--- src/rtl/add8u_mon_pkg.sv ---
// Shared widths and FSM encoding for the approximate-adder error monitor.
package add8u_mon_pkg;

  localparam int W_DEF     = 8;
  localparam int CNT_W_DEF = 16;

  localparam int RES_W     = W_DEF + 1;
  localparam int DIFF_W    = W_DEF + 2;
  localparam int ABS_SUM_W = CNT_W_DEF + W_DEF + 1;
  localparam int SGN_SUM_W = CNT_W_DEF + W_DEF + 2;

  localparam logic [1:0] ST_IDLE  = 2'd0;
  localparam logic [1:0] ST_RUN   = 2'd1;
  localparam logic [1:0] ST_DRAIN = 2'd2;
  localparam logic [1:0] ST_DONE  = 2'd3;

endpackage

--- src/rtl/add8u_err_calc.sv ---
// Combinational error of one approximate sum: diff = approx - (a+b) and |diff|.
module add8u_err_calc #(
  parameter int W = 8
) (
  input  logic [W-1:0] a,
  input  logic [W-1:0] b,
  input  logic [W:0]   approx,
  output logic [W+1:0] diff,
  output logic [W:0]   abs_diff
);

  logic [W:0]   exact;
  logic [W+1:0] neg;

  // One extra bit over the result width holds the sign of diff; |diff| always fits W+1 bits.
  always_comb begin
    exact    = {1'b0, a} + {1'b0, b};
    diff     = {1'b0, approx} - {1'b0, exact};
    neg      = '0 - diff;
    abs_diff = diff[W+1] ? neg[W:0] : diff[W:0];
  end

endmodule

--- src/rtl/add8u_err_monitor.sv ---
// Streams (a, b, approx) samples, recomputes the exact sum and accumulates
// MAE/bias/WCE/EP statistics over a window of window_len samples.
module add8u_err_monitor
  import add8u_mon_pkg::*;
#(
  parameter int W     = W_DEF,
  parameter int CNT_W = CNT_W_DEF
) (
  input  logic                   clk,
  input  logic                   rst,
  input  logic                   start,
  input  logic [CNT_W-1:0]       window_len,
  input  logic                   in_valid,
  output logic                   in_ready,
  input  logic [W-1:0]           in_a,
  input  logic [W-1:0]           in_b,
  input  logic [W:0]             in_approx,
  output logic                   busy,
  output logic                   done,
  output logic [CNT_W-1:0]       sample_cnt,
  output logic [CNT_W-1:0]       err_cnt,
  output logic [CNT_W+W:0]       abs_err_sum,
  output logic [CNT_W+W+1:0]     sgn_err_sum,
  output logic [W:0]             wce,
  output logic [1:0]             fsm_state
);

  localparam int RW = W + 1;
  localparam int DW = W + 2;
  localparam int AW = CNT_W + W + 1;
  localparam int SW = CNT_W + W + 2;

  logic [1:0]       state;
  logic [CNT_W-1:0] len_q;
  logic             s1_valid;
  logic [DW-1:0]    s1_diff;
  logic [RW-1:0]    s1_abs;
  logic [DW-1:0]    calc_diff;
  logic [RW-1:0]    calc_abs;
  logic             accept;
  logic             start_ok;

  add8u_err_calc #(.W(W)) u_calc (
    .a        (in_a),
    .b        (in_b),
    .approx   (in_approx),
    .diff     (calc_diff),
    .abs_diff (calc_abs)
  );

  // Handshake: a sample transfers on a rising edge where in_valid && in_ready.
  // in_ready is a pure decode of the state register, never of in_valid.
  assign in_ready  = (state == ST_RUN);
  assign busy      = (state == ST_RUN) || (state == ST_DRAIN);
  assign done      = (state == ST_DONE);
  assign fsm_state = state;
  assign accept    = in_ready && in_valid;
  assign start_ok  = start && ((state == ST_IDLE) || (state == ST_DONE));

  always_ff @(posedge clk) begin
    if (rst) begin
      state       <= ST_IDLE;
      len_q       <= '0;
      s1_valid    <= 1'b0;
      s1_diff     <= '0;
      s1_abs      <= '0;
      sample_cnt  <= '0;
      err_cnt     <= '0;
      abs_err_sum <= '0;
      sgn_err_sum <= '0;
      wce         <= '0;
    end else begin
      s1_valid <= accept;
      if (accept) begin
        s1_diff <= calc_diff;
        s1_abs  <= calc_abs;
      end

      // Stage 2: fold the registered sample into the window statistics.
      if (s1_valid) begin
        abs_err_sum <= abs_err_sum + AW'(s1_abs);
        sgn_err_sum <= sgn_err_sum + {{(SW-DW){s1_diff[DW-1]}}, s1_diff};
        if (s1_diff != '0) err_cnt <= err_cnt + 1'b1;
        if (s1_abs > wce)  wce     <= s1_abs;
      end

      case (state)
        ST_IDLE, ST_DONE: begin
          if (start_ok) begin
            len_q       <= window_len;
            sample_cnt  <= '0;
            err_cnt     <= '0;
            abs_err_sum <= '0;
            sgn_err_sum <= '0;
            wce         <= '0;
            state       <= (window_len == '0) ? ST_DONE : ST_RUN;
          end
        end
        ST_RUN: begin
          if (accept) begin
            sample_cnt <= sample_cnt + 1'b1;
            if (sample_cnt + 1'b1 == len_q) state <= ST_DRAIN;
          end
        end
        ST_DRAIN: begin
          if (!s1_valid) state <= ST_DONE;
        end
        default: state <= ST_IDLE;
      endcase
    end
  end

endmodule

--- config.mk ---
export PLATFORM = ihp-sg13g2
export DESIGN_NAME = add8u_err_monitor
export DESIGN_NICKNAME = d
export VERILOG_FILES = /design/src/rtl/add8u_mon_pkg.sv /design/src/rtl/add8u_err_calc.sv /design/src/rtl/add8u_err_monitor.sv
export SDC_FILE = /design/constraint.sdc
export NUM_CORES = 1
export LEC_CHECK = 0
export ABC_AREA = 1
export BUFFER_PORTS_ARGS = -buffer_cell sg13g2_buf_4
export CORE_UTILIZATION = 45
export CTS_CLUSTER_DIAMETER = 50
export CTS_CLUSTER_SIZE = 8
export DETAILED_ROUTE_END_ITERATION = 16
export GPL_TIMING_DRIVEN = 0
export PLACE_DENSITY = 0.63
export SETUP_SLACK_MARGIN = 0.5
export SLEW_MARGIN = 20
export SYNTH_ARGS = -nofsm -noshare
export SYNTH_HDL_FRONTEND = slang
export SYNTH_HIERARCHICAL = 1
export SYNTH_SLANG_ARGS = --single-unit
--- constraint.sdc ---
create_clock -name clk -period 3.15 [get_ports clk]
set_clock_uncertainty 0.05 [all_clocks]
set_input_delay 0.945 -clock clk [delete_from_list [all_inputs] [get_ports clk]]
set_output_delay 0.945 -clock clk [all_outputs]
set_load 0.03 [all_outputs]
==> results.sh, run 1 <==
export IMPL_finalWirelength_um=31200
export IMPL_setup_slack_ps=712
export IMPL_grt_pass1_vias=7863
export IMPL_synth_top_cell_area_share_pct=43.7
export IMPL_final_max_slew_violation_count=0
export IMPL_drive_above_1_share_pct=16.9
export IMPL_numCtsBuffers=49
export IMPL_ys_seq_elements=130
export IMPL_fin_util_pct=60.9
export IMPL_rows=47
export IMPL_crit_path_end_kind="flop"
export IMPL_fp_dieW_um=215
export IMPL_setup_viol=0
export IMPL_grt_max_degree=17
export IMPL_setup_tns_final_ps=0
export IMPL_multi_input_area_um2=7110
export IMPL_p_switching_mw=1.50
export IMPL_finalNetCount=1476
export IMPL_startpoint_type="input port"
export IMPL_worst_endpoint_required_ps=3340
export IMPL_start_util_pct=45.7
export IMPL_antenna_found_initial=0
export IMPL_rsz0062_at_grt="true"
export IMPL_synth_top_flop_cell="dfrbpq_1"
export IMPL_grt_usage_pct=9.14
export IMPL_failed_checks="max-fanout violations"
export IMPL_sw_frac_of_total_pct=25.2
export IMPL_drc=0
export IMPL_netlist_instances=1063
export IMPL_final_seq_area_um2=6370
export IMPL_ys_warn_count=4
export IMPL_fillers=1788
export IMPL_crit_type="in -> reg"
export IMPL_die_h_um=215
export IMPL_tightest_slew_ps=320
export IMPL_grt_pass1_wl_um=49100
export IMPL_drtIter0Drc=302
export IMPL_core_region_area_um2=31900
export IMPL_viasPerCell=5.31
export IMPL_syn_to_final_growth_pct=33.2
export IMPL_boundaryPins=142
export IMPL_ctsHoldBuffers=0
export IMPL_path_clk_slew_ps=20
export IMPL_tritoncts="done"
export IMPL_comb_power_share_pct=20.5
export IMPL_crit_fanout=8
export IMPL_num_vias=7592
export IMPL_taps=0
export IMPL_firstDrtPassIters=4
export IMPL_yosysUniqueCellTypes=33
export IMPL_synthTopCellsByCount="138 x nand2_1, 132 x inv_1, 130 x dfrbpq_1"
export IMPL_worst_ep_arrival_time_ps=2630
export IMPL_cts_sinks=130
export IMPL_yosys_top_cells_area="dfrbpq_1 44%, nand2_1 6.9%, a21oi_1 5.9%, o21ai_1 5.5%, nor2_1 5.4%"
export IMPL_internal_power_mw=4.45
export IMPL_status="finished, violations left"
export IMPL_drt_wirelength_per_cell_um=21.8
export IMPL_clk_latency_ps=370
export IMPL_clockBufferDepth=3
export IMPL_h_tree_depth=5
export IMPL_drv_fanout=1
export IMPL_p_leak_nw=892
export IMPL_clock_root_buffer="buf_8"
export IMPL_period_needed_ps=2440
export IMPL_seq_power_share_pct=43.6
export IMPL_syn_area_per_cell_um2=13.7
export IMPL_post_route_period_util_pct=77.4
export IMPL_clock_power_share_pct=35.9
export IMPL_place_ws_ps=271
export IMPL_maxCapViolCount=0
export IMPL_power_mw=5.94
export IMPL_antenna_cells=0
export IMPL_finalHoldViolations=0
export IMPL_slew_headroom_pct=87.2
export IMPL_yosysMostFrequentCell="nand2_1"
export IMPL_synth_area_um2=14600
export IMPL_power_density_nw_per_um2=306
export IMPL_ir_drop_mv=11.4
export IMPL_port_buffers=140
export IMPL_fmax_ghz=0.410
export IMPL_die_area_um2=46200
export IMPL_min_path_type="reg -> reg"
export IMPL_grt_overflow_total=0
export IMPL_dp_hpwl_um=25300
export IMPL_ant_nets=0
export IMPL_synth_largest_area_cell="dfrbpq_1"
export IMPL_gp_congestion=0.539
export IMPL_seq_area_frac_synth_pct=43.7
==> placed cells by master (no fill, tap or decap), types with 6 or more instances in the layout <==
cell,n
nor2_2,6
nand3_1,40
nor4_1,7
o21ai_1,88
buf_16,16
nor3_1,49
a21o_1,9
nand4_1,18
buf_1,81
nor2b_2,8
nand2_2,19
a22oi_1,20
nand2_1,137
a21oi_1,95
tiehi,130
buf_4,141
dfrbpq_1,130
nor2b_1,15
nor2_1,108
buf_8,36
and2_1,13
nand2b_1,24
xnor2_1,41
inv_1,134
xor2_1,39
==> what timing repair did <==
| item | CTS | global route |
|---|---|---|
| setup endpoints to repair | 0 | 7 |
| gates resized for setup | 0 | 5 |
| setup buffers | 0 | 9 |
==> sequential cells by signal, indices dropped and copies added, names as in the netlist <==
| name | flops |
|---|---|
| err_cnt | 16 |
| s1_abs | 9 |
| fsm_state | 2 |
| sgn_err_sum | 26 |
| len_q | 16 |
| sample_cnt | 16 |
| abs_err_sum | 25 |
| s1_valid | 1 |
| wce | 9 |
| s1_diff | 10 |
==> area by class of cell <==
| type | instances | share of cell area (%) |
|---|---|---|
| sequential | 130 | 32.8 |
| multi-input combinational | 755 | 36.6 |
| tie | 130 | 4.86 |
| clock inverter | 2 | 0.0560 |
| inverter | 136 | 3.88 |
| timing repair buffer | 188 | 12.3 |
| buffer | 41 | 1.80 |
| clock buffer | 49 | 7.74 |
==> power by group through the flow <==
stage                     combinational (mW)  sequential (mW)  clock (mW)
final                                   1.22             2.59        2.13
after CTS                               1.23             2.59        2.16
after detailed placement                1.22             2.61           0
after global routing                    1.37             2.61        2.25
after global placement                  1.15             2.61           0
after floorplan                        0.766             2.63           0
==> stage by stage <==
stage | hold slack (ps) | instances | cell area [um2]
final | 267 | 1431 | 19400
after global routing | 277 | 1431 | 19400
after CTS | 268 | 1422 | 19400
after detailed placement | 260 | 1371 | 17800
after global placement | 250 | 1332 | 17600
after floorplan | 237 | 1192 | 15500
==> critical path, cell delays in order <==
cell,delay [ps]
buf_4,70
nand2_1,80
a21oi_2,80
nand2_1,80
a21oi_2,90
o21ai_1,100
nand2_1,60
nand2_2,60
nand2_2,40
nand2_2,60
nand2_2,40
nand2_2,60
nand2_2,40
nand2_2,50
nand2_2,40
nand2_2,70
nand2_2,90
buf_8,100
buf_2,110
nand3_1,100
nand2_2,50
nand2_2,40
o21ai_1,110
a21oi_1,50
==> logic make-up after synthesis <==
family | after synthesis | synth area share [%]
AO/OA/AOI/OAI | 219 | 14.4
XOR/XNOR | 80 | 7.96
buffers and inverters | 177 | 7.58
flip-flops | 130 | 43.7
other | 1 | 0.0498
AND/OR/NAND/NOR | 456 | 26.4
==> routing by layer <==
layer / wire, um / up-vias / track usage [%]
Metal4: 508 / 3 / 0
Metal2: 16300 / 3288 / 21.4
Metal5: 8 / - / 0
Metal1: - / 4199 / -
Metal3: 14400 / 102 / 15.7
==> final timing paths <==
| path | slack [ps] | from | to | cells after the start |
|---|---|---|---|---|
| worst max-delay path | 710 | in_b[0] | s1_abs[6] | 24 |
| worst max register to register | 750 | sample_cnt[0] | fsm_state[0] | 20 |
| worst min-delay path | 270 | abs_err_sum[24] | abs_err_sum[24] | 2 |
| worst min register to register | 270 | abs_err_sum[24] | abs_err_sum[24] | 2 |
Power figures use the tool's default switching activity.
==> run 2: changes to the inputs <==
--- a/config.mk
+++ b/config.mk
@@ -5,7 +5,7 @@
 export SDC_FILE = /design/constraint.sdc
 export NUM_CORES = 1
 export LEC_CHECK = 0
-export ABC_AREA = 1
+export ABC_AREA = 0
 export BUFFER_PORTS_ARGS = -buffer_cell sg13g2_buf_4
 export CORE_UTILIZATION = 45
 export CTS_CLUSTER_DIAMETER = 50
==> constraint.sdc (replaced) <==
create_clock -name clk -period 2.3 [get_ports clk]
set_clock_uncertainty 0.05 [all_clocks]
set_input_delay 0.69 -clock clk [delete_from_list [all_inputs] [get_ports clk]]
set_output_delay 0.69 -clock clk [all_outputs]
set_load 0.03 [all_outputs]
==> results.sh, run 2 <==
export IMPL_tightest_slew_ps=430
export IMPL_power_mw=7.11
export IMPL_setup_slack_ps=-382
export IMPL_final_cell_mix="198 x buf_1, 149 x nor2_1, 145 x buf_4"
export IMPL_wl_metal3_um=16600
export IMPL_finalHoldViolations=0
export IMPL_largest_register_ffs=26
export IMPL_clock_root_buffer="buf_8"
export IMPL_fillers=1800
export IMPL_grt_max_degree=17
export IMPL_clockBufferDepth=3
export IMPL_crit_chain="buf_8, xnor2_1, xnor2_1, a21oi_2, a221oi_1, buf_2, buf_1, buf_1, buf_2, a221oi_1, nor2_2, a221oi_1, buf_2, and2_1, nor2_2, or4_1, xnor2_1, xor2_1, nand2_2, a21oi_2"
export IMPL_worst_endpoint_required_ps=2490
export IMPL_path_clk_slew_ps=20
export IMPL_ys_seq_elements=130
export IMPL_max_stage_delay_ps=210
export IMPL_drv_fanout=1
export IMPL_synth_area_um2=16200
export IMPL_numCtsBuffers=49
export IMPL_finalNetCount=1726
export IMPL_antenna_cells=0
export IMPL_wl_metal4_um=1430
export IMPL_ys_warn_count=4
export IMPL_ant_nets=0
export IMPL_cp_depth=20
export IMPL_post_route_period_util_pct=117
export IMPL_setup_viol=12
export IMPL_cts_sinks=130
export IMPL_port_buffers=140
export IMPL_crit_fanout=4
export IMPL_synth_largest_area_cell="dfrbpq_1"
export IMPL_cp_buffers_inverters=6
export IMPL_min_path_type="reg -> reg"
export IMPL_routed_top_layer="Metal4"
export IMPL_failed_checks="max-fanout violations, negative setup slack"
export IMPL_h_tree_depth=5
export IMPL_p_leak_nw=889
export IMPL_num_vias=9444
export IMPL_antenna_found_initial=0
export IMPL_grt_overflow_total=0
export IMPL_status="finished, violations left"
export IMPL_min_path_cells=2
export IMPL_start_util_pct=46.3
export IMPL_clk_latency_ps=370
export IMPL_ir_drop_mv=6.92
export IMPL_slew_headroom_pct=82.9
export IMPL_fp_dieW_um=225
export IMPL_core_region_area_um2=35000
export IMPL_place_ws_ps=-1040
export IMPL_fmax_ghz=0.373
export IMPL_firstDrtPassIters=5
export IMPL_largest_register="sgn_err_sum"
export IMPL_maxCapViolCount=0
export IMPL_final_max_slew_violation_count=0
export IMPL_wl_metal2_um=20800
export IMPL_critPathSlowestCell="or4_1"
export IMPL_synth_top_flop_cell="dfrbpq_1"
export IMPL_period_needed_ps=2680
export IMPL_grt_pass1_vias=9246
export IMPL_ctsHoldBuffers=0
export IMPL_synth_top_cell_area_share_pct=39.3
export IMPL_gp_congestion=0.557
export IMPL_tritoncts="done"
export IMPL_reg2reg_depth=14
export IMPL_yosysUniqueCellTypes=35
export IMPL_netlist_instances=1160
export IMPL_rsz0062_at_grt="true"
export IMPL_die_h_um=225
export IMPL_startpoint_type="input port"
export IMPL_die_area_um2=50500
export IMPL_crit_type="in -> reg"
export IMPL_drc=0
export IMPL_reg_largest_list="sgn_err_sum: 26 flops, abs_err_sum: 25 flops"
export IMPL_taps=0
export IMPL_syn_to_final_growth_pct=44.9
export IMPL_viasPerCell=5.61
export IMPL_yosys_top_cells_area="dfrbpq_1 39%, nor2_1 7.3%, xnor2_1 6.8%, nand2_1 6.6%, a21oi_1 5.4%"
export IMPL_syn_area_per_cell_um2=14.0
export IMPL_drt_wirelength_per_cell_um=23.1
export IMPL_final_common_cell="buf_1"
export IMPL_worst_ep_arrival_time_ps=2870
export IMPL_grt_pass1_wl_um=59900
export IMPL_grt_usage_pct=9.94
export IMPL_drtIter0Drc=517
export IMPL_dp_hpwl_um=27900
export IMPL_finalWirelength_um=38900
export IMPL_yosysMostFrequentCell="nor2_1"
export IMPL_rows=49
export IMPL_seq_area_frac_synth_pct=39.3
export IMPL_crit_path_end_kind="flop"
export IMPL_synthTopCellsByCount="162 x nor2_1, 147 x nand2_1, 130 x dfrbpq_1"
export IMPL_cp_top_family="compound AO/OA/AOI/OAI gates"
export IMPL_power_density_nw_per_um2=303
export IMPL_boundaryPins=142
export IMPL_drive_above_1_share_pct=24.2
run 2: cell types whose count changed after synthesis, moves of 10 or more:
cell,previous run,this run
inv_1,132,43
nor2_1,108,162
xnor2_1,41,76
buf_1,36,67
o21ai_1,88,58
nand2_2,18,0
a221oi_1,2,19
nor4_1,7,24
nor3_1,49,36
and2_1,13,25
xor2_1,39,49
run 2: logic make-up after synthesis:
group / count (synthesis) / synth area share (%)
AO/OA/AOI/OAI: 212 / 13.2
XOR/XNOR: 125 / 11.2
buffers and inverters: 128 / 5.83
flip-flops: 130 / 39.3
multiplexers: 4 / 0.448
other: 1 / 0.0448
AND/OR/NAND/NOR: 560 / 30.0
run 2: worst paths after layout:
| check | to | from | slack, ps |
|---|---|---|---|
| setup / recovery | s1_abs[8] | in_b[2] | -380 |
| hold / removal | len_q[11] | len_q[11] | 250 |
| setup reg to reg | abs_err_sum[23] | s1_abs[1] | 270 |
| hold reg to reg | len_q[11] | len_q[11] | 250 |
run 2: per-layer routing:
layer | track usage (%) | vias to the layer above
Metal5 | 0 | -
Metal3 | 15.3 | 261
Metal2 | 25.3 | 4227
Metal4 | 0.190 | 0
Metal1 | - | 4956
run 2: stage by stage:
| stage | utilization, % | setup TNS [ps] | hold WS, ps | instances | instance area [um2] |
|---|---|---|---|---|---|
| 2_1_floorplan | - | -3520 | 228 | 1289 | 17200 |
| 3_3_place_gp | 54.9 | -8240 | 247 | 1429 | 19200 |
| 3_5_place_dp | 55.8 | -10210 | 248 | 1472 | 19500 |
| 4_1_cts | 64.0 | -2160 | 255 | 1623 | 22400 |
| 5_1_grt | 67.0 | -5740 | 274 | 1684 | 23500 |
| 6_report | 67.0 | -3850 | 251 | 1684 | 23500 |
run 2: worst register-to-register path: stages, from the launching register on:
cell,delay (ps)
dfrbpq_2,180
buf_8,70
a22oi_1,80
or4_1,250
a221oi_1,190
buf_2,130
or4_1,90
nand4_1,190
buf_1,120
buf_1,70
buf_2,80
a21o_1,140
or4_1,190
nand3_1,60
o21ai_1,40
run 2: final cells by class:
| type | count | area, um2 | share of cell area [%] |
|---|---|---|---|
| Buffer | 85 | 905 | 3.86 |
| Inverter | 43 | 245 | 1.04 |
| Timing Repair Buffer | 341 | 4030 | 17.1 |
| Clock inverter | 2 | 10.9 | 0.0464 |
| Clock buffer | 52 | 1530 | 6.50 |
| Sequential cell | 130 | 6400 | 27.3 |
| Multi-Input combinational cell | 901 | 9420 | 40.1 |
| Tie cell | 130 | 943 | 4.02 |
run 2: repair_timing:
action | in CTS | in global routing
setup buffers | 97 | 61
endpoints found under the setup margin | 86 | 77
cloned | 0 | 0
gates resized for setup | 102 | 114
pin swaps | 79 | 101
run 2: where the power goes:
group | switching, mW | internal (mW) | total (mW)
sequential | 0.0265 | 3.14 | 3.17
clock | 0.863 | 2.08 | 2.94
combinational | 0.542 | 0.454 | 0.997
==> run 3: changes to the inputs <==
--- a/config.mk
+++ b/config.mk
@@ -5,7 +5,7 @@
 export SDC_FILE = /design/constraint.sdc
 export NUM_CORES = 1
 export LEC_CHECK = 0
-export ABC_AREA = 0
+export ABC_AREA = 1
 export BUFFER_PORTS_ARGS = -buffer_cell sg13g2_buf_4
 export CORE_UTILIZATION = 45
 export CTS_CLUSTER_DIAMETER = 50
==> results.sh, run 3 (synthesis results as in run 1) <==
export IMPL_status="finished, violations left"
export IMPL_failed_checks="max-fanout violations, negative setup slack"
export IMPL_antenna_cells=0
export IMPL_worst_endpoint_required_ps=2480
export IMPL_max_stage_delay_ps=200
export IMPL_post_route_period_util_pct=108
export IMPL_drtIter0Drc=669
export IMPL_cp_common_cell="buf_1"
export IMPL_p_leak_nw=718
export IMPL_final_cells=1825
export IMPL_core_region_area_um2=31900
export IMPL_numCtsBuffers=49
export IMPL_startpoint_type="flop"
export IMPL_dp_cells=1371
export IMPL_finalHoldViolations=0
export IMPL_clockBufferDepth=3
export IMPL_largest_register_ffs=26
export IMPL_num_vias=9794
export IMPL_ir_drop_mv=10.2
export IMPL_dp_hpwl_um=25100
export IMPL_port_buffers=140
export IMPL_final_common_cell="buf_1"
export IMPL_rsz0062_at_grt="true"
export IMPL_crit_type="reg -> reg"
export IMPL_setup_viol=9
export IMPL_finalNetCount=1867
export IMPL_drive_above_1_share_pct=24.7
export IMPL_tritoncts="done"
export IMPL_worst_ep_arrival_time_ps=2670
export IMPL_power_density_nw_per_um2=370
export IMPL_path_clk_slew_ps=20
export IMPL_ctsHoldBuffers=0
export IMPL_r2r_slack_ps=-190
export IMPL_clock_root_buffer="buf_8"
export IMPL_grt_max_degree=17
export IMPL_clk_latency_ps=370
export IMPL_die_h_um=215
export IMPL_antenna_found_initial=0
export IMPL_period_needed_ps=2490
export IMPL_crit_path_end_kind="flop"
export IMPL_grt_pass1_vias=9333
export IMPL_grt_pass1_wl_um=60100
export IMPL_cts_sinks=130
export IMPL_reg2reg_depth=27
export IMPL_largest_register="sgn_err_sum"
export IMPL_min_path_type="reg -> reg"
export IMPL_min_path_cells=2
export IMPL_fp_dieW_um=215
export IMPL_die_area_um2=46200
export IMPL_crit_fanout=2
export IMPL_fmax_ghz=0.402
export IMPL_endpoint="abs_err_sum[2]"
export IMPL_boundaryPins=142
export IMPL_multi_input_area_um2=7580
export IMPL_reg_largest_list="sgn_err_sum: 26 flops, abs_err_sum: 25 flops"
export IMPL_drt_wirelength_per_cell_um=22.5
export IMPL_rows=47
export IMPL_setup_slack_ps=-185
export IMPL_setup_tns_final_ps=-594
export IMPL_final_cell_mix="393 x buf_1, 136 x buf_4, 130 x tiehi"
export IMPL_hold_ws_ps=259
export IMPL_maxCapViolCount=0
export IMPL_power_mw=8.64
export IMPL_final_seq_area_um2=6390
export IMPL_r2r_start="abs_err_sum[1]"
export IMPL_fillers=1503
export IMPL_critPathSlowestCell="dfrbpq_2"
export IMPL_tightest_slew_ps=352
export IMPL_taps=0
export IMPL_finalWirelength_um=41100
export IMPL_drc=0
export IMPL_grt_usage_pct=11.2
export IMPL_reg2reg_to="abs_err_sum[2]"
export IMPL_viasPerCell=5.37
export IMPL_critPathLaunch="abs_err_sum[1]"
export IMPL_grt_overflow_total=0
export IMPL_gp_congestion=0.532
export IMPL_syn_to_final_growth_pct=59.9
export IMPL_ant_nets=0
export IMPL_final_max_slew_violation_count=0
export IMPL_drv_fanout=1
export IMPL_firstDrtPassIters=5
export IMPL_start_util_pct=45.7
export IMPL_slew_headroom_pct=85.9
export IMPL_h_tree_depth=5
-- run 3: changes by cell type in the layout (fill, tap and decap cells not counted), moves of 17 or more --
cell | before | now
nand2_2 | 19 | 68
nor2_1 | 149 | 86
buf_2 | 53 | 73
o21ai_1 | 58 | 88
nand2_1 | 128 | 88
inv_1 | 41 | 124
xnor2_1 | 76 | 41
buf_1 | 198 | 393
a221oi_1 | 19 | 2
-- run 3: worst min-delay path by stage --
stage                     startpoint         end
after floorplan           s1_diff[1]  s1_diff[1]
after global placement    err_cnt[0]  err_cnt[0]
after detailed placement  err_cnt[0]  err_cnt[0]
after CTS                 s1_diff[1]  s1_diff[1]
after global routing      err_cnt[0]  err_cnt[0]
final                     err_cnt[0]  err_cnt[0]
-- run 3: through the flow --
stage	instance area [um2]	setup WS, ps	utilization, %
after floorplan	15600	128	-
after global placement	17600	-118	55.3
after detailed placement	17900	-315	56.2
after CTS	22200	89.5	69.6
after global routing	23300	-341	73.1
final	23300	-185	73.1
-- run 3: cell type report --
| type | instances | area share (%) |
|---|---|---|
| multi-input cells | 755 | 32.5 |
| clock inverters | 2 | 0.0467 |
| flip-flops and latches | 130 | 27.4 |
| clock buffers | 52 | 6.54 |
| plain buffers | 41 | 1.50 |
| repair buffers | 579 | 24.6 |
| inverters | 136 | 3.35 |
| tie cells | 130 | 4.05 |
-- run 3: what timing repair did --
| action | 4_1_cts | 5_1_grt |
|---|---|---|
| cloned | 0 | 0 |
| gates resized for setup | 72 | 142 |
| endpoints found under the setup margin | 58 | 88 |
| hold endpoints to repair | 0 | 0 |
| pin swaps | 50 | 72 |
| setup buffers | 325 | 75 |
-- run 3: metal layers --
layer | up-vias | share of wire (%) | routed length (um) | GRT usage, %
Metal1 | 4970 | - | - | -
Metal2 | 4344 | 51 | 21000 | 28.0
Metal3 | 478 | 41 | 16700 | 16.8
Metal4 | 2 | 8.3 | 3410 | 1.09
Metal5 | - | 0.0024 | 1 | 0
-- run 3: worst max-delay path, delay by kind of cell, from the launching register on --
family / cells / cell delay, ps
and+or+nand+nor: 3 / 250
xor gates and xnor gates: 1 / 140
DFF: 1 / 200
AOI/OAI and AO/OA: 2 / 140
buffers and inverters: 21 / 1590
-- run 3: power breakdown --
part | total [mW] | switching, mW | internal [mW]
combinational | 2.13 | 1.25 | 0.877
sequential | 3.56 | 0.143 | 3.41
clock | 2.95 | 0.873 | 2.08
total | 8.64 | 2.27 | 6.37
